===== config.mk =====
export PLATFORM = asap7
export DESIGN_NAME = obstacle_scheduler
export DESIGN_NICKNAME = d
export VERILOG_FILES = /design/src/rtl/obstacle_scheduler.sv
export SDC_FILE = /design/constraint.sdc
export NUM_CORES = 1
export LEC_CHECK = 0
export BUFFER_PORTS_ARGS = -buffer_cell BUFx2_ASAP7_75t_R
export CAP_MARGIN = 5
export CORE_ASPECT_RATIO = 2
export CORE_MARGIN = 1
export CORE_UTILIZATION = 53
export CORNER = WC
export CTS_BUF_LIST = BUFx2_ASAP7_75t_R
export DETAILED_ROUTE_END_ITERATION = 16
export PLACE_DENSITY = 0.88
export REMOVE_ABC_BUFFERS = 1
export SYNTH_ARGS = -nofsm -noshare
export SYNTH_HDL_FRONTEND = slang
export SYNTH_SLANG_ARGS = --single-unit
export TNS_END_PERCENT = 5

===== constraint.sdc =====
# times in ps, capacitances in fF
create_clock -name clk -period 1360 [get_ports clk]
set_input_delay 272 -clock clk [delete_from_list [all_inputs] [get_ports clk]]
set_output_delay 272 -clock clk [all_outputs]
set_load 2 [all_outputs]

===== src/rtl/obstacle_scheduler.sv =====
// Obstacle spawn scheduler: after each frame update, decides whether a new obstacle is due,
// picks its type from the RNG under speed and duplicate limits, and arms one free slot.
module obstacle_scheduler #(
  parameter int unsigned SLOTS           = 3,
  parameter int unsigned SETTLE          = 4,
  parameter int unsigned MAX_RETRY       = 8,
  parameter int unsigned MAX_DUP         = 2,
  parameter int unsigned SPEED_SCALE     = 1024,
  parameter int unsigned MIN_SPEED_SMALL = 0,
  parameter int unsigned MIN_SPEED_LARGE = 0,
  parameter int unsigned MIN_SPEED_PTERO = (SPEED_SCALE * 17) / 2
) (
  input  logic                  clk,
  input  logic                  rst,
  input  logic                  enable,
  input  logic                  update,
  input  logic                  crash,
  input  logic [14:0]           speed,
  input  logic [10:0]           rng_data,
  input  logic [SLOTS-1:0]      slot_remove,
  input  logic [SLOTS*11-1:0]   slot_x_pos,
  input  logic [SLOTS*10-1:0]   slot_width,
  input  logic [SLOTS*11-1:0]   slot_gap,
  output logic [SLOTS-1:0]      slot_start,
  output logic [1:0]            typ,
  output logic [SLOTS-1:0]      active
);

  localparam int unsigned SEL_W = (SLOTS > 1) ? $clog2(SLOTS) : 1;
  localparam int unsigned CNT_W = $clog2(SETTLE + 1);
  localparam int unsigned RTY_W = $clog2(MAX_RETRY + 1);

  typedef enum logic [1:0] {TY_NONE, TY_SMALL, TY_LARGE, TY_PTERO} type_t;
  typedef enum logic [2:0] {
    S_IDLE, S_WAIT_UPD, S_SETTLE, S_CHECK, S_PICK, S_ARMED, S_CRASHED
  } state_t;

  state_t             state_q, state_d;
  logic [CNT_W-1:0]   cnt_q, cnt_d;
  logic [RTY_W-1:0]   retry_q, retry_d;
  type_t              typ_q, typ_d;
  logic [SEL_W-1:0]   sel_q, sel_d;
  logic [SEL_W-1:0]   last_q;
  logic [SLOTS-1:0]   active_q, active_d;
  type_t              hist_q [MAX_DUP];
  logic               commit;

  logic [10:0]        last_x;
  logic [9:0]         last_w;
  logic [10:0]        last_g;
  logic signed [12:0] reach;
  logic               due;
  logic               free_found;
  logic [SEL_W-1:0]   free_idx;
  type_t              cand;
  logic [14:0]        min_spd;
  logic               dup_all;
  logic               reject;

  always_comb begin
    last_x = '0;
    last_w = '0;
    last_g = '0;
    for (int unsigned i = 0; i < SLOTS; i++) begin
      if (last_q == SEL_W'(i)) begin
        last_x = slot_x_pos[i*11 +: 11];
        last_w = slot_width[i*10 +: 10];
        last_g = slot_gap[i*11 +: 11];
      end
    end
  end

  // Trailing edge of the newest obstacle; x is signed, width and gap are magnitudes.
  assign reach = {{2{last_x[10]}}, last_x} + {3'b000, last_w} + {2'b00, last_g};
  assign due   = (active_q == '0) | ~active_q[last_q] | (reach < 13'sd640);

  always_comb begin
    free_found = 1'b0;
    free_idx   = '0;
    for (int unsigned i = 0; i < SLOTS; i++) begin
      if (!active_q[i] && !free_found) begin
        free_found = 1'b1;
        free_idx   = SEL_W'(i);
      end
    end
  end

  always_comb begin
    cand = type_t'(2'(rng_data % 11'd3) + 2'd1);
    case (cand)
      TY_SMALL: min_spd = 15'(MIN_SPEED_SMALL);
      TY_LARGE: min_spd = 15'(MIN_SPEED_LARGE);
      default:  min_spd = 15'(MIN_SPEED_PTERO);
    endcase
    dup_all = 1'b1;
    for (int unsigned i = 0; i < MAX_DUP; i++) begin
      if (hist_q[i] != cand) dup_all = 1'b0;
    end
    reject = (speed < min_spd) | dup_all;
  end

  always_comb begin
    state_d = state_q;
    cnt_d   = cnt_q;
    retry_d = retry_q;
    typ_d   = typ_q;
    sel_d   = sel_q;
    commit  = 1'b0;
    case (state_q)
      S_IDLE:     if (enable) state_d = S_WAIT_UPD;
      S_WAIT_UPD: if (update) begin
                    state_d = S_SETTLE;
                    cnt_d   = '0;
                  end
      S_SETTLE:   if (cnt_q == CNT_W'(SETTLE - 1)) state_d = S_CHECK;
                  else cnt_d = cnt_q + 1'b1;
      S_CHECK:    if (due && free_found) begin
                    state_d = S_PICK;
                    sel_d   = free_idx;
                  end else begin
                    state_d = S_WAIT_UPD;
                  end
      S_PICK:     if (retry_q == RTY_W'(MAX_RETRY)) begin
                    typ_d   = TY_SMALL;
                    retry_d = '0;
                    state_d = S_ARMED;
                  end else if (reject) begin
                    retry_d = retry_q + 1'b1;
                  end else begin
                    typ_d   = cand;
                    retry_d = '0;
                    state_d = S_ARMED;
                  end
      S_ARMED:    if (update) begin
                    commit  = 1'b1;
                    state_d = S_SETTLE;
                    cnt_d   = '0;
                  end
      default:    state_d = S_CRASHED;
    endcase
    // Disable and crash override everything decided above, including a pending commit.
    if (!enable && state_q != S_CRASHED) begin
      state_d = S_IDLE;
      typ_d   = typ_q;
      commit  = 1'b0;
    end
    if (crash) begin
      state_d = S_CRASHED;
      typ_d   = typ_q;
      commit  = 1'b0;
    end
  end

  always_comb begin
    active_d = active_q;
    if (state_q != S_CRASHED && !crash) begin
      active_d = active_q & ~slot_remove;
      if (commit) active_d[sel_q] = 1'b1;
    end
  end

  always_ff @(posedge clk) begin
    if (rst) begin
      state_q  <= S_IDLE;
      cnt_q    <= '0;
      retry_q  <= '0;
      typ_q    <= TY_NONE;
      sel_q    <= '0;
      last_q   <= '0;
      active_q <= '0;
      for (int unsigned i = 0; i < MAX_DUP; i++) hist_q[i] <= TY_NONE;
    end else begin
      state_q  <= state_d;
      cnt_q    <= cnt_d;
      retry_q  <= retry_d;
      typ_q    <= typ_d;
      sel_q    <= sel_d;
      active_q <= active_d;
      if (commit) begin
        last_q    <= sel_q;
        retry_q   <= '0;
        hist_q[0] <= typ_q;
        for (int unsigned i = 1; i < MAX_DUP; i++) hist_q[i] <= hist_q[i-1];
      end
    end
  end

  always_comb begin
    slot_start = '0;
    for (int unsigned i = 0; i < SLOTS; i++) begin
      slot_start[i] = (state_q == S_ARMED) && (sel_q == SEL_W'(i));
    end
  end

  assign typ    = typ_q;
  assign active = active_q;

endmodule


==> reports/metrics.sh, run 1 <==
AVGSYNTHCELLAREA_UM2=0.1110
ANTENNA_CELLS=0
SYNTH_CELL_TYPES=43
MAXSLEWHEADROOM=0.3650
DRT-M2-WL_UM=310
MAPPEDNETLISTAREA_UM2=50.18
HP-CLASS='flop to flop'
WORSTSKEWPAIRLATENCY_PS=73
TIMING_WORST_SETUP_PATH_TYPE='flop to flop'
REPORT.POWER.TOTAL_W=0.00005817
POST-DP-HPWL_UM=1016
FIN_AREA_UM2=60.83
REQ_TIME_CRIT_PATH_PS=1418
CRITICAL_PATH.REG2REG.ENDPOINT='sel_q[1]'
POWERDENSITY_mW_PER_MM2=956.3
CORE_OUTLINE_AREA_UM2=91.85
NUM_VIAS=4501
INTPOWER_W=0.00003672
CTS.REPAIR.RESIZED=0
START_UTIL=0.5463
I_O_PIN_COUNT=138
CP_DATA_ARRIVAL_TIME_PS=1159
CLOCK_TREE_FROM_TRITONCTS='done'
DESIGN.FINAL.NETS=700
POST_ROUTE_CELLS_DRIVE_ABOVE_1_SHARE=0.4714
HOLD_PATH_DEPTH=1
FF2FF_PATH_DEPTH=14
HOLD_FIX_BUFFERS_CTS=0
FMAXACHIEVABLE_MHz=908.2
ROUTED_WIRELENGTH_UM=1153
YS_SEQ_AREA_FRAC=0.1336
WORST_IR_DROP_VDD_mV=0.2877
PWR-SHARE-SEQ=0.287
CTS_MAX_PATH_BUFFERS=2
DESIGN.DIE.AREA_UM2=139.9
GRT_RESOURCE_USAGE_TOTAL=0.1025
CLKSLEWWORSTSETUPHOLDPATHS_PS=60
FLIP_FLOP_AND_LATCH_COUNT_AFTER_SYNTHESIS=23
PLACE_CONGESTION=0.5531
CRIT-REG2REG-LAUNCH='last_q[0]'
STD_CELL_ROWS=50
DRT-VIAS-PER-INSTANCE=6.820
MULTI_INPUT_AREA_UM2=39.23
PLACE_AREA_UM2=60.54
CTS_SETUP_BUFFERS=0
RSZ_0062_RAISED_AFTER_GLOBAL_ROUTING='false'
ANT_NETS=0
CRITPATHMAXFANOUT=34
M3ROUTEDLENGTH_UM=640
FINAL.FILL_COUNT=516
HOLD_VIOL=0
HOLD_END='hist_q[0][3]'
FINAL.PERIOD_UTILIZATION=0.8096
YOSYS_WARNINGS=1
VIA_COUNT_OF_THE_FIRST_GLOBAL_ROUTING_PASS=4674
GLOBALROUTE.TOTALOVERFLOW=0
CRITICAL_PATH.ENDPOINT_TYPE='flop'
SYN_INST=452
FIRST_PASS_ITERS=4
CTS.SINK_COUNT=23
ROUTEDWLPERCELL_UM=1.747
SHARE_OF_FLIP_FLOPS_WITH_AN_ASYNCHRONOUS_SET_OR_RESET=0
VERTICAL_EXTENT_OF_THE_DIE_UM=15.76
SYNTH_FLOP_CELL='DFFHQNx1_ASAP7_75t_R'
CLKPWRFRAC=0.121
FINAL_PERIOD_MINUS_WORST_SETUP_SLACK_PS=1101
SEQ_AREA_UM2=6.721
PIN_COUNT_OF_THE_BIGGEST_NET_ENTERING_GLOBAL_ROUTING=35
FINCLKSKEW_PS=6.514
DRTITER0DRC=97
GRT_FIRST_PASS_WIRELENGTH_UM=1910
MAX-CAP-VIOLATIONS=0
POWER_SWITCHING_SHARE=0.3575
FP.DIEW_UM=8.880
RUN_STATUS='completed'
PORT_BUFFERS=128
CTS_MADE_BUFFERS=3
WORSTSETUPSTARTPOINTTYPE='flop'
WL_M4_UM=120
SETUP_TNS_PS=0
SWITCHING_POWER_W=0.00002080
HOLD_PATH.STARTPOINT='hist_q[0][3]'
SETUP-VIOLATIONS-FINAL=0
HTREE_NUM_LEVELS=1
MAX_SLEW.WORST_PIN.SLEW_PS=203.2
AREA_GROWTH_SYN_TO_LAYOUT_PCT=21.21
TIMING.REG2REG.SETUP_SLACK_PS=259
POST-ROUTE-DRC-COUNT=0
REPORT.FINAL.SLEW_VIOL_COUNT=0
POWER.SHARE.COMBINATIONAL=0.591
POWER_LEAKAGE_nW=653.5
ROOT_BUFFER='BUFx2_ASAP7_75t_R'
[critical path, stage by stage (launching register included)]
cell and delay (ps):
DFFHQNx2_ASAP7_75t_R 182, INVx1_ASAP7_75t_R 42, AND2x2_ASAP7_75t_R 113, AO22x1_ASAP7_75t_R 80, FAx1_ASAP7_75t_R 137, MAJx2_ASAP7_75t_R 69, OA211x2_ASAP7_75t_R 65, OR3x1_ASAP7_75t_R 54
AOI211x1_ASAP7_75t_R 27, XNOR2x2_ASAP7_75t_R 57, AO221x1_ASAP7_75t_R 50, AO221x1_ASAP7_75t_R 52, OR3x1_ASAP7_75t_R 65, OR4x1_ASAP7_75t_R 66, AOI21x1_ASAP7_75t_R 19
[state kept, by name (all words and copies together) (netlist names)]
name	count
hist_q	4
typ	2
retry_q	4
cnt_q	3
sel_q	2
state_q	3
active	3
last_q	2
[worst max-delay path by stage]
stage,startpoint,endpoint,slack (ps),cells after the start
finish,last_q[0],sel_q[1],259,14
global route,last_q[0],sel_q[1],221,14
CTS,last_q[0],sel_q[1],263,14
detailed placement,slot_width[4],sel_q[1],255,16
global placement,slot_width[4],sel_q[1],260,16
floorplan,last_q[1],sel_q[1],224,15
[cell usage in the layout, fill, tap and decap left out, types with 5 or more instances in the layout]
| cell | netlist | routed |
|---|---|---|
| AO21x1_ASAP7_75t_R | 52 | 52 |
| MAJx2_ASAP7_75t_R | 9 | 9 |
| AOI21x1_ASAP7_75t_R | 9 | 9 |
| AND2x2_ASAP7_75t_R | 47 | 47 |
| AOI211x1_ASAP7_75t_R | 9 | 9 |
| XOR2x2_ASAP7_75t_R | 7 | 7 |
| XNOR2x2_ASAP7_75t_R | 7 | 7 |
| AOI22x1_ASAP7_75t_R | 12 | 12 |
| DFFHQNx1_ASAP7_75t_R | 23 | 22 |
| AO22x1_ASAP7_75t_R | 23 | 23 |
| BUFx2_ASAP7_75t_R | 23 | 134 |
| OR2x2_ASAP7_75t_R | 9 | 9 |
| AO32x1_ASAP7_75t_R | 5 | 5 |
| OA21x2_ASAP7_75t_R | 19 | 19 |
| NAND2x1_ASAP7_75t_R | 20 | 20 |
| INVx1_ASAP7_75t_R | 45 | 45 |
| NOR2x1_ASAP7_75t_R | 10 | 10 |
| FAx1_ASAP7_75t_R | 9 | 9 |
| OR4x1_ASAP7_75t_R | 10 | 10 |
| AND3x1_ASAP7_75t_R | 24 | 24 |
| OAI21x1_ASAP7_75t_R | 7 | 7 |
| OA211x2_ASAP7_75t_R | 11 | 11 |
| OR3x1_ASAP7_75t_R | 20 | 20 |
[cell type report]
type,instances,area share
inverters,48,0.03595
clock buffers,4,0.004794
repair buffers,130,0.1558
multi-input cells,355,0.6450
flip-flops and latches,23,0.1105
well taps,100,0.04794
[cell usage after synthesis, types with 10 or more instances]
cell type             count  area, µm²
AND2x2_ASAP7_75t_R       47      4.112
AND3x1_ASAP7_75t_R       24      2.100
OA21x2_ASAP7_75t_R       19      1.939
DFFHQNx1_ASAP7_75t_R     23      6.707
OR3x1_ASAP7_75t_R        20      1.750
AO22x1_ASAP7_75t_R       23      3.018
AOI22x1_ASAP7_75t_R      12      1.750
AO21x1_ASAP7_75t_R       52      4.549
NAND2x1_ASAP7_75t_R      20      1.750
INVx1_ASAP7_75t_R        45      1.968
NOR2x1_ASAP7_75t_R       10     0.8748
OA211x2_ASAP7_75t_R      11      1.283
OR4x1_ASAP7_75t_R        10      1.021
BUFx2_ASAP7_75t_R        23      1.677
[power by group through the flow]
stage | Combinational [W] | Clock, W | Sequential, W
finish | 0.0000344 | 0.00000707 | 0.0000167
global route | 0.0000360 | 0.00000746 | 0.0000168
CTS | 0.0000344 | 0.00000708 | 0.0000167
detailed placement | 0.0000343 | 0 | 0.0000174
global placement | 0.0000336 | 0 | 0.0000174
floorplan | 0.0000264 | 0 | 0.0000173
[per-layer routing]
| metal | vias to the layer above | track usage | part of all wire |
|---|---|---|---|
| M7 | - | 0 | 0 |
| M6 | 0 | 0 | 0 |
| M5 | 0 | 0.04399 | 0.070 |
| M4 | 65 | 0.04505 | 0.10 |
| M3 | 228 | 0.2426 | 0.56 |
| M2 | 2357 | 0.1611 | 0.27 |
| M1 | 1851 | - | - |
[per-stage QoR]
stage / util / std cells / hold WS (ps) / worst slack, ps
CTS: 0.6622 / 660 / 83.85 / 263.2
floorplan: - / 426 / 78.69 / 223.7
global placement: 0.6590 / 656 / 81.22 / 259.9
detailed placement: 0.6590 / 656 / 82.67 / 254.7
global route: 0.6622 / 660 / 87.68 / 221.0
finish: 0.6622 / 660 / 83.46 / 258.9
[cell families after synthesis]
group                    share of synthesized area
AO/OA/AOI/OAI                               0.3931
XOR/XNOR                                   0.04474
adder cells (fa/ha/maj)                    0.06014
buffers and inverters                      0.08454
flip-flops                                  0.1336
AND/OR/NAND/NOR                             0.2838
Note: power is estimated with default switching activity, not from simulation.
==> run 2: changes to the inputs <==
--- a/config.mk
+++ b/config.mk
@@ -9,11 +9,11 @@
 export CAP_MARGIN = 5
 export CORE_ASPECT_RATIO = 2
 export CORE_MARGIN = 1
-export CORE_UTILIZATION = 53
+export CORE_UTILIZATION = 48
 export CORNER = WC
 export CTS_BUF_LIST = BUFx2_ASAP7_75t_R
 export DETAILED_ROUTE_END_ITERATION = 16
-export PLACE_DENSITY = 0.88
+export PLACE_DENSITY = 0.84
 export REMOVE_ABC_BUFFERS = 1
 export SYNTH_ARGS = -nofsm -noshare
 export SYNTH_HDL_FRONTEND = slang
==> constraint.sdc (replaced) <==
# times in ps, capacitances in fF
create_clock -name clk -period 895 [get_ports clk]
set_input_delay 179 -clock clk [delete_from_list [all_inputs] [get_ports clk]]
set_output_delay 179 -clock clk [all_outputs]
set_load 2 [all_outputs]
==> reports/metrics.sh, run 2 (same netlist as run 1, synthesis figures left out) <==
WORSTSKEWPAIRLATENCY_PS=73  # about the same
CTS_MADE_BUFFERS=3  # unchanged
CRIT_FAMILY='simple AND/OR/NAND/NOR gates'  # unchanged
TIMING_WORST_SETUP_PATH_TYPE='flop to flop'  # unchanged
DESIGN.DIE.AREA_UM2=151.9  # was 139.9 µm²
SLOWEST_STAGE='DFFHQNx1_ASAP7_75t_R'  # was DFFHQNx2_ASAP7_75t_R
ANT_NETS=0  # unchanged
CRIT_PATH_CELL_TRACE='BUFx3 > AND2x2 > AO21x1 > AO22x2 > FAx1 > AND2x2 > MAJx2 > MAJx2 > MAJx2 > OR3x1 > AOI211x1 > XNOR2x2 > AO221x1 > AO221x1 > OR3x1 > OR4x1 > AOI21x1'  # was INVx1 > AND2x2 > AO22x1 > FAx1 > MAJx2 > OA211x2 > OR3x1 > AOI211x1 > XNOR2x2 > AO221x1 > AO221x1 > OR3x1 > OR4x1 > AOI21x1
FINAL.PERIOD_UTILIZATION=1.046  # was 0.8096
CRIT-REG2REG-LAUNCH='last_q[1]'  # was last_q[0]
PLACE_CONGESTION=0.5636  # was 0.5531
DRTITER0DRC=76  # was 97
GLOBALROUTE.TOTALOVERFLOW=0  # unchanged
AREA_GROWTH_SYN_TO_LAYOUT_PCT=28.15  # was 21.21%
CTS.SINK_COUNT=23  # unchanged
CRITPATHMAXFANOUT=7  # was 34
POST-PLACE-CELLS=694  # was 656
WORST_IR_DROP_VDD_mV=0.4588  # was 0.2877 mV
STD_CELL_ROWS=53  # was 50
HOLD_VIOL=0  # unchanged
ROUTEDWLPERCELL_UM=1.628  # was 1.747 µm
MOST_COMMON_LIBRARY_CELL_IN_THE_LAYOUT_IGNORING_FILL_AND_TAPS='BUFx2_ASAP7_75t_R'  # unchanged
POST-DP-HPWL_UM=1025  # was 1016 µm
ROUTED_WIRELENGTH_UM=1146  # was 1153 µm
CRIT_PATH_START='last_q[1]'  # was last_q[0]
FMAXACHIEVABLE_MHz=1068  # was 908.2 MHz
PIN_COUNT_OF_THE_BIGGEST_NET_ENTERING_GLOBAL_ROUTING=27  # was 35
CRITICAL_PATH.REG2REG.ENDPOINT='sel_q[1]'  # unchanged
DESIGN.FINAL.NETS=738  # was 700
POWERDENSITY_mW_PER_MM2=1429  # was 956.3 mW/mm²
FIRST_PASS_ITERS=4  # unchanged
GRT_UTIL_M4=0.03834  # was 0.04505
CTS_MAX_PATH_BUFFERS=2  # unchanged
POST_ROUTE_CELLS_DRIVE_ABOVE_1_SHARE=0.5117  # was 0.4714
POWER_LEAKAGE_nW=729.9  # was 653.5 nW
ANTENNA_CELLS=0  # unchanged
WORST-PATH-BUF-INV=1  # unchanged
HP-CLASS='flop to flop'  # unchanged
GROUTE.LAYER.M3.USAGE=0.2249  # was 0.2426
CLKSLEWWORSTSETUPHOLDPATHS_PS=59  # was 60 ps
FINCLKSKEW_PS=7.420  # was 6.514 ps
ROOT_BUFFER='BUFx2_ASAP7_75t_R'  # unchanged
REPORT.FINAL.SLEW_VIOL_COUNT=0  # unchanged
MAX_SLEW.WORST_PIN.SLEW_PS=132.1  # was 203.2 ps
RSZ_0062_RAISED_AFTER_GLOBAL_ROUTING='true'  # was false
FINAL_PERIOD_MINUS_WORST_SETUP_SLACK_PS=936.1  # was 1101 ps
STDCELL_COUNT=704  # was 660
VERTICAL_EXTENT_OF_THE_DIE_UM=16.46  # was 15.76 µm
GRT_RESOURCE_USAGE_TOTAL=0.09305  # was 0.1025
LAYOUT_COMMON_CELLS='159 x BUFx2_ASAP7_75t_R, 52 x AO21x1_ASAP7_75t_R, 46 x AND2x2_ASAP7_75t_R'  # was 134 x BUFx2_ASAP7_75t_R, 52 x AO21x1_ASAP7_75t_R, 47 x AND2x2_ASAP7_75t_R
GRT_FIRST_PASS_WIRELENGTH_UM=1936  # was 1910 µm
FP.DIEW_UM=9.230  # was 8.880 µm
VIOLATIONS='setup timing'
WORST_HOLD_SLACK_PS=82.33  # was 83.46 ps
I_O_PIN_COUNT=138  # unchanged
START_UTIL=0.4883  # was 0.5463
CLOCK_TREE_FROM_TRITONCTS='done'  # unchanged
POST-ROUTE-DRC-COUNT=0  # unchanged
SETUP-VIOLATIONS-FINAL=3  # was 0
WORSTSETUPSTARTPOINTTYPE='flop'  # unchanged
FINAL.FILL_COUNT=580  # was 516
CRITICAL_PATH.ENDPOINT_TYPE='flop'  # unchanged
GRT.M2_USAGE=0.1492  # was 0.1611
TIMING.CRITICAL_PATH.TO='sel_q[1]'  # unchanged
DRT-VIAS-PER-INSTANCE=6.582  # was 6.820
WORST_PATH_MOST_REPEATED_CELL='MAJx2_ASAP7_75t_R'
CORE_OUTLINE_AREA_UM2=102.8  # was 91.85 µm²
TOP_USAGE_LAYER='M3'  # unchanged
HTREE_NUM_LEVELS=1  # unchanged
MAX-CAP-VIOLATIONS=0  # unchanged
POST-ROUTE-UTIL=0.6258  # was 0.6622
FF2FF_PATH_DEPTH=17  # was 14
VIA_COUNT_OF_THE_FIRST_GLOBAL_ROUTING_PASS=4792  # was 4674
REPORT.POWER.TOTAL_W=0.00009192  # was 0.00005817 W
PORT_BUFFERS=128  # unchanged
LARGEST_REGISTERS='hist_q x4, retry_q x4'  # unchanged
MAXSLEWHEADROOM=0.5873  # was 0.3650
FINAL_WORST_SLACK_PS=-41.10  # was 258.9 ps
RUN_STATUS='finished with violations'  # was completed
CP_NUM_CELLS=17  # was 14
REQ_TIME_CRIT_PATH_PS=952  # was 1418 ps
NUM_VIAS=4634  # was 4501
TIMING.REG2REG.SETUP_SLACK_PS=-41  # was 259 ps
CRIT_PATH_MAX_INCR_DELAY_PS=105  # was 182 ps
CP_DATA_ARRIVAL_TIME_PS=993  # was 1159 ps
## run 2: cell types whose count changed in the layout (fill, tap and decap cells not counted), sizes merged
cell  change
BUF      +38
## run 2: stage by stage
step | instance area (µm²) | setup WS, ps | setup TNS (ps)
5_1_grt | 64.31 | -65.73 | -169.0
6_report | 64.31 | -41.10 | -98.93
3_3_place_gp | 63.31 | -96.30 | -233.1
4_1_cts | 64.02 | -36.87 | -75.07
2_1_floorplan | 48.13 | -241.3 | -772.5
3_5_place_dp | 63.31 | -111.6 | -275.3
## run 2: what timing repair did
| action | in CTS | in global routing |
|---|---|---|
| setup buffers | 3 | 3 |
| hold buffers | 0 | 0 |
| endpoints found under the setup margin | 3 | 3 |
| pin swaps | 11 | 11 |
| gates resized for setup | 6 | 2 |
## run 2: routing by layer
layer  wire, µm  vias to the layer above
M1            -                     1927
M2          324                     2395
M3          631                      248
M4          115                       64
M5           75                        0
M6            0                        0
M7            0                        -
## run 2: final cells by class
cell class                      instances  area, µm²  area share
Clock buffer                            4     0.2916    0.004534
Inverter                               48      2.187     0.03401
Multi-Input combinational cell        355      39.35      0.6119
Sequential cell                        23      6.721      0.1045
Tap cell                              106      3.091     0.04806
Timing Repair Buffer                  168      12.67      0.1970
## run 2: worst reg2reg max path, stage by stage (launching register included)
cell,delay [ps]
DFFHQNx1_ASAP7_75t_R,105
BUFx3_ASAP7_75t_R,49
AND2x2_ASAP7_75t_R,37
AO21x1_ASAP7_75t_R,34
AO22x2_ASAP7_75t_R,44
FAx1_ASAP7_75t_R,87
AND2x2_ASAP7_75t_R,45
MAJx2_ASAP7_75t_R,41
MAJx2_ASAP7_75t_R,43
MAJx2_ASAP7_75t_R,49
OR3x1_ASAP7_75t_R,53
AOI211x1_ASAP7_75t_R,30
XNOR2x2_ASAP7_75t_R,59
AO221x1_ASAP7_75t_R,50
AO221x1_ASAP7_75t_R,50
OR3x1_ASAP7_75t_R,60
OR4x1_ASAP7_75t_R,66
AOI21x1_ASAP7_75t_R,19
## run 2: how the worst min path moves through the flow
stage                     slack (ps)    startpoint  depth (start not counted)           end
after floorplan                   79  hist_q[0][3]                          1  hist_q[0][3]
after global placement            82  hist_q[0][3]                          1  hist_q[0][3]
after detailed placement          83  hist_q[0][3]                          1  hist_q[0][3]
after CTS                         83  hist_q[0][3]                          1  hist_q[0][3]
after global routing              86  hist_q[0][3]                          1  hist_q[0][3]
final                             82  hist_q[0][3]                          1  hist_q[0][3]
## run 2: report_power, final
part | switching (W) | internal [W] | total [W] | leakage, nW
sequential | 0.000000809 | 0.0000245 | 0.0000254 | 59.3
combinational | 0.0000246 | 0.0000308 | 0.0000561 | 667
clock | 0.00000693 | 0.00000355 | 0.0000105 | 3.77
==> run 3: changes to the inputs <==
==> constraint.sdc (replaced) <==
# times in ps, capacitances in fF
create_clock -name clk -period 895 [get_ports clk]
set_input_delay 89.5 -clock clk [delete_from_list [all_inputs] [get_ports clk]]
set_output_delay 89.5 -clock clk [all_outputs]
set_load 2 [all_outputs]
==> reports/metrics.sh, run 3 (same netlist as run 1, synthesis figures left out) <==
RUN_STATUS='finished with violations'  # unchanged
VIOLATIONS='setup timing'  # unchanged
FP.DIEW_UM=9.230  # unchanged
WORST_IR_DROP_VDD_mV=0.5274  # was 0.4588 mV
DRT-M2-WL_UM=320  # was 324 µm
POST_ROUTE_CELLS_DRIVE_ABOVE_1_SHARE=0.5117  # unchanged
POST-DP-HPWL_UM=1034  # was 1025 µm
HOLD_END='state_q[1]'  # was hist_q[0][3]
FINAL_WORST_SLACK_PS=-47.88  # was -41.10 ps
POWER_SWITCHING_SHARE=0.3569  # was 0.3522
WORST_HOLD_SLACK_PS=46.34  # was 82.33 ps
STDCELL_COUNT=704  # unchanged
CLOCK_TREE_FROM_TRITONCTS='done'  # unchanged
WORSTSETUPSTARTPOINTTYPE='flop'  # unchanged
AREA_GROWTH_SYN_TO_LAYOUT_PCT=27.98  # was 28.15%
DESIGN.FINAL.NETS=738  # unchanged
CORE_OUTLINE_AREA_UM2=102.8  # unchanged
CRIT-REG2REG-LAUNCH='last_q[1]'  # unchanged
MOST_COMMON_LIBRARY_CELL_IN_THE_LAYOUT_IGNORING_FILL_AND_TAPS='BUFx2_ASAP7_75t_R'  # unchanged
SLOWEST_STAGE='DFFHQNx1_ASAP7_75t_R'  # unchanged
SEQ_AREA_UM2=6.721  # unchanged
REPORT.FINAL.SLEW_VIOL_COUNT=0  # unchanged
FINAL.PERIOD_UTILIZATION=1.053  # was 1.046
POWER.SHARE.COMBINATIONAL=0.604  # was 0.610
TIMING.REG2REG.SETUP_SLACK_PS=-48  # was -41 ps
GRT_RESOURCE_USAGE_TOTAL=0.09705  # was 0.09305
GLOBALROUTE.TOTALOVERFLOW=0  # unchanged
POWER_LEAKAGE_nW=727.6  # was 729.9 nW
ANT_NETS=0  # unchanged
ROOT_BUFFER='BUFx2_ASAP7_75t_R'  # unchanged
HOLD_PATH_DEPTH=2  # was 1
POST-ROUTE-DRC-COUNT=0  # unchanged
ROUTED_WIRELENGTH_UM=1182  # was 1146 µm
VERTICAL_EXTENT_OF_THE_DIE_UM=16.46  # unchanged
NUM_VIAS=4662  # was 4634
CRIT_PATH_MAX_INCR_DELAY_PS=123  # was 105 ps
PORT_BUFFERS=128  # unchanged
REQ_TIME_CRIT_PATH_PS=954  # was 952 ps
TIMING_WORST_SETUP_PATH_TYPE='flop to flop'  # unchanged
DESIGN.DIE.AREA_UM2=151.9  # unchanged
FIRST_PASS_ITERS=3  # was 4
PWR-SHARE-SEQ=0.277  # was 0.276
LAYOUT_COMMON_CELLS='161 x BUFx2_ASAP7_75t_R, 52 x AO21x1_ASAP7_75t_R, 46 x AND2x2_ASAP7_75t_R'  # was 159 x BUFx2_ASAP7_75t_R, 52 x AO21x1_ASAP7_75t_R, 46 x AND2x2_ASAP7_75t_R
I_O_PIN_COUNT=138  # unchanged
ROUTEDWLPERCELL_UM=1.679  # was 1.628 µm
PLACE_CONGESTION=0.5453  # was 0.5636
CTS_MADE_BUFFERS=3  # unchanged
CRIT_PATH_CELL_TRACE='BUFx6f > AND2x2 > AO21x1 > AO22x1 > FAx1 > AND2x2 > MAJx2 > MAJx2 > MAJx2 > OR3x1 > AOI211x1 > XNOR2x2 > AO221x1 > AO221x1 > OR3x1 > OR4x1 > AOI21x1'  # was BUFx3 > AND2x2 > AO21x1 > AO22x2 > FAx1 > AND2x2 > MAJx2 > MAJx2 > MAJx2 > OR3x1 > AOI211x1 > XNOR2x2 > AO221x1 > AO221x1 > OR3x1 > OR4x1 > AOI21x1
CLKPWRFRAC=0.119  # was 0.114
FMAXACHIEVABLE_MHz=1061  # was 1068 MHz
HP-CLASS='input pin to flop'  # was flop to flop
CP_DATA_ARRIVAL_TIME_PS=1002  # was 993 ps
START_UTIL=0.4883  # unchanged
DRT-VIAS-PER-INSTANCE=6.622  # was 6.582
CTS_MAX_PATH_BUFFERS=2  # unchanged
WL_M4_UM=122  # was 115 µm
SETUP-VIOLATIONS-FINAL=3  # unchanged
MAX-CAP-VIOLATIONS=0  # unchanged
PIN_COUNT_OF_THE_BIGGEST_NET_ENTERING_GLOBAL_ROUTING=21  # was 27
CRITICAL_PATH.REG2REG.ENDPOINT='sel_q[1]'  # unchanged
MAXSLEWHEADROOM=0.6023  # was 0.5873
MULTI_INPUT_AREA_UM2=39.34  # was 39.35 µm²
WORSTSKEWPAIRLATENCY_PS=75  # was 73 ps
HTREE_NUM_LEVELS=1  # unchanged
FF2FF_PATH_DEPTH=17  # unchanged
HOLD_FIX_BUFFERS_CTS=0  # unchanged
MAX_SLEW.WORST_PIN.SLEW_PS=127.3  # was 132.1 ps
DRTITER0DRC=88  # was 76
STD_CELL_ROWS=53  # unchanged
CRIT_FAMILY='simple AND/OR/NAND/NOR gates'  # unchanged
POWERDENSITY_mW_PER_MM2=1425  # was 1429 mW/mm²
CTS.SINK_COUNT=23  # unchanged
FINAL_PERIOD_MINUS_WORST_SETUP_SLACK_PS=942.9  # was 936.1 ps
FINCLKSKEW_PS=6.884  # was 7.420 ps
POST-PLACE-CELLS=686  # was 694
CRITPATHMAXFANOUT=7  # unchanged
WORST_PATH_MOST_REPEATED_CELL='MAJx2_ASAP7_75t_R'  # unchanged
M3ROUTEDLENGTH_UM=655  # was 631 µm
CRITICAL_PATH.ENDPOINT_TYPE='flop'  # unchanged
HOLD_PATH.STARTPOINT='crash'  # was hist_q[0][3]
FINAL.FILL_COUNT=570  # was 580
SWITCHING_POWER_W=0.00003268  # was 0.00003237 W
VIA_COUNT_OF_THE_FIRST_GLOBAL_ROUTING_PASS=4949  # was 4792
CLKSLEWWORSTSETUPHOLDPATHS_PS=61  # was 59 ps
INTPOWER_W=0.00005814  # was 0.00005881 W
ANTENNA_CELLS=0  # unchanged
HOLD_VIOL=0  # unchanged
WORST-PATH-BUF-INV=1  # unchanged
GRT_FIRST_PASS_WIRELENGTH_UM=1982  # was 1936 µm
RSZ_0062_RAISED_AFTER_GLOBAL_ROUTING='true'  # unchanged
LARGEST_REGISTERS='hist_q x4, retry_q x4'  # unchanged
[run 3: cell types whose count changed in the layout (fill, tap and decap cells not counted)]
cell | before | now
BUFx2_ASAP7_75t_R | 159 | 161
AO22x1_ASAP7_75t_R | 19 | 20
AO22x2_ASAP7_75t_R | 7 | 6
BUFx3_ASAP7_75t_R | 9 | 8
BUFx6f_ASAP7_75t_R | 4 | 3
INVx1_ASAP7_75t_R | 45 | 44
INVx2_ASAP7_75t_R | 2 | 3
[run 3: routing by layer]
layer	GRT usage	vias up	part of all wire
M1	-	1927	-
M4	0.03994	65	0.10
M5	0.04216	0	0.071
M3	0.2342	264	0.55
M6	0	0	0
M2	0.1510	2406	0.27
M7	0	-	0
[run 3: worst max-delay path by stage]
stage	start	end	slack, ps	depth (start not counted)
floorplan	last_q[1]	sel_q[1]	-241	15
global placement	last_q[1]	sel_q[1]	-48	16
detailed placement	last_q[1]	sel_q[1]	-69	16
CTS	last_q[1]	sel_q[1]	-35	17
global route	last_q[1]	sel_q[1]	-72	16
finish	last_q[1]	sel_q[1]	-48	17
[run 3: repair_timing]
action / 4_1_cts / 5_1_grt
pin swaps: 16 / 8
resized for setup: 9 / 1
gates cloned: 2 / 0
setup buffers: 12 / 0
setup endpoints to repair: 3 / 3
[run 3: cell type report]
cell class,instances,share of cell area
inverters,48,0.03428
flip-flops and latches,23,0.1047
clock buffers,4,0.004540
well taps,106,0.04813
repair buffers,168,0.1959
multi-input cells,355,0.6125
[run 3: power by group through the flow]
| stage | clock network (W) | logic (W) | registers (W) |
|---|---|---|---|
| after detailed placement | 0 | 0.0000537 | 0.0000264 |
| after floorplan | 0 | 0.0000398 | 0.0000263 |
| after global placement | 0 | 0.0000527 | 0.0000264 |
| final | 0.0000109 | 0.0000553 | 0.0000254 |
| after CTS | 0.0000110 | 0.0000551 | 0.0000254 |
| after global routing | 0.0000117 | 0.0000579 | 0.0000255 |
[run 3: per-stage QoR]
stage          instance area [µm²]   power [W]  setup TNS (ps)  setup WS [ps]    util
2_1_floorplan                48.13  0.00006609          -772.5         -241.3       -
3_3_place_gp                 62.62  0.00007905          -97.92         -47.70  0.6093
3_5_place_dp                 62.62  0.00008012          -163.0         -69.46  0.6093
4_1_cts                      64.20  0.00009137          -92.48         -35.28  0.6246
5_1_grt                      64.22  0.00009500          -202.6         -72.30  0.6249
6_report                     64.22  0.00009154          -130.1         -47.88  0.6249
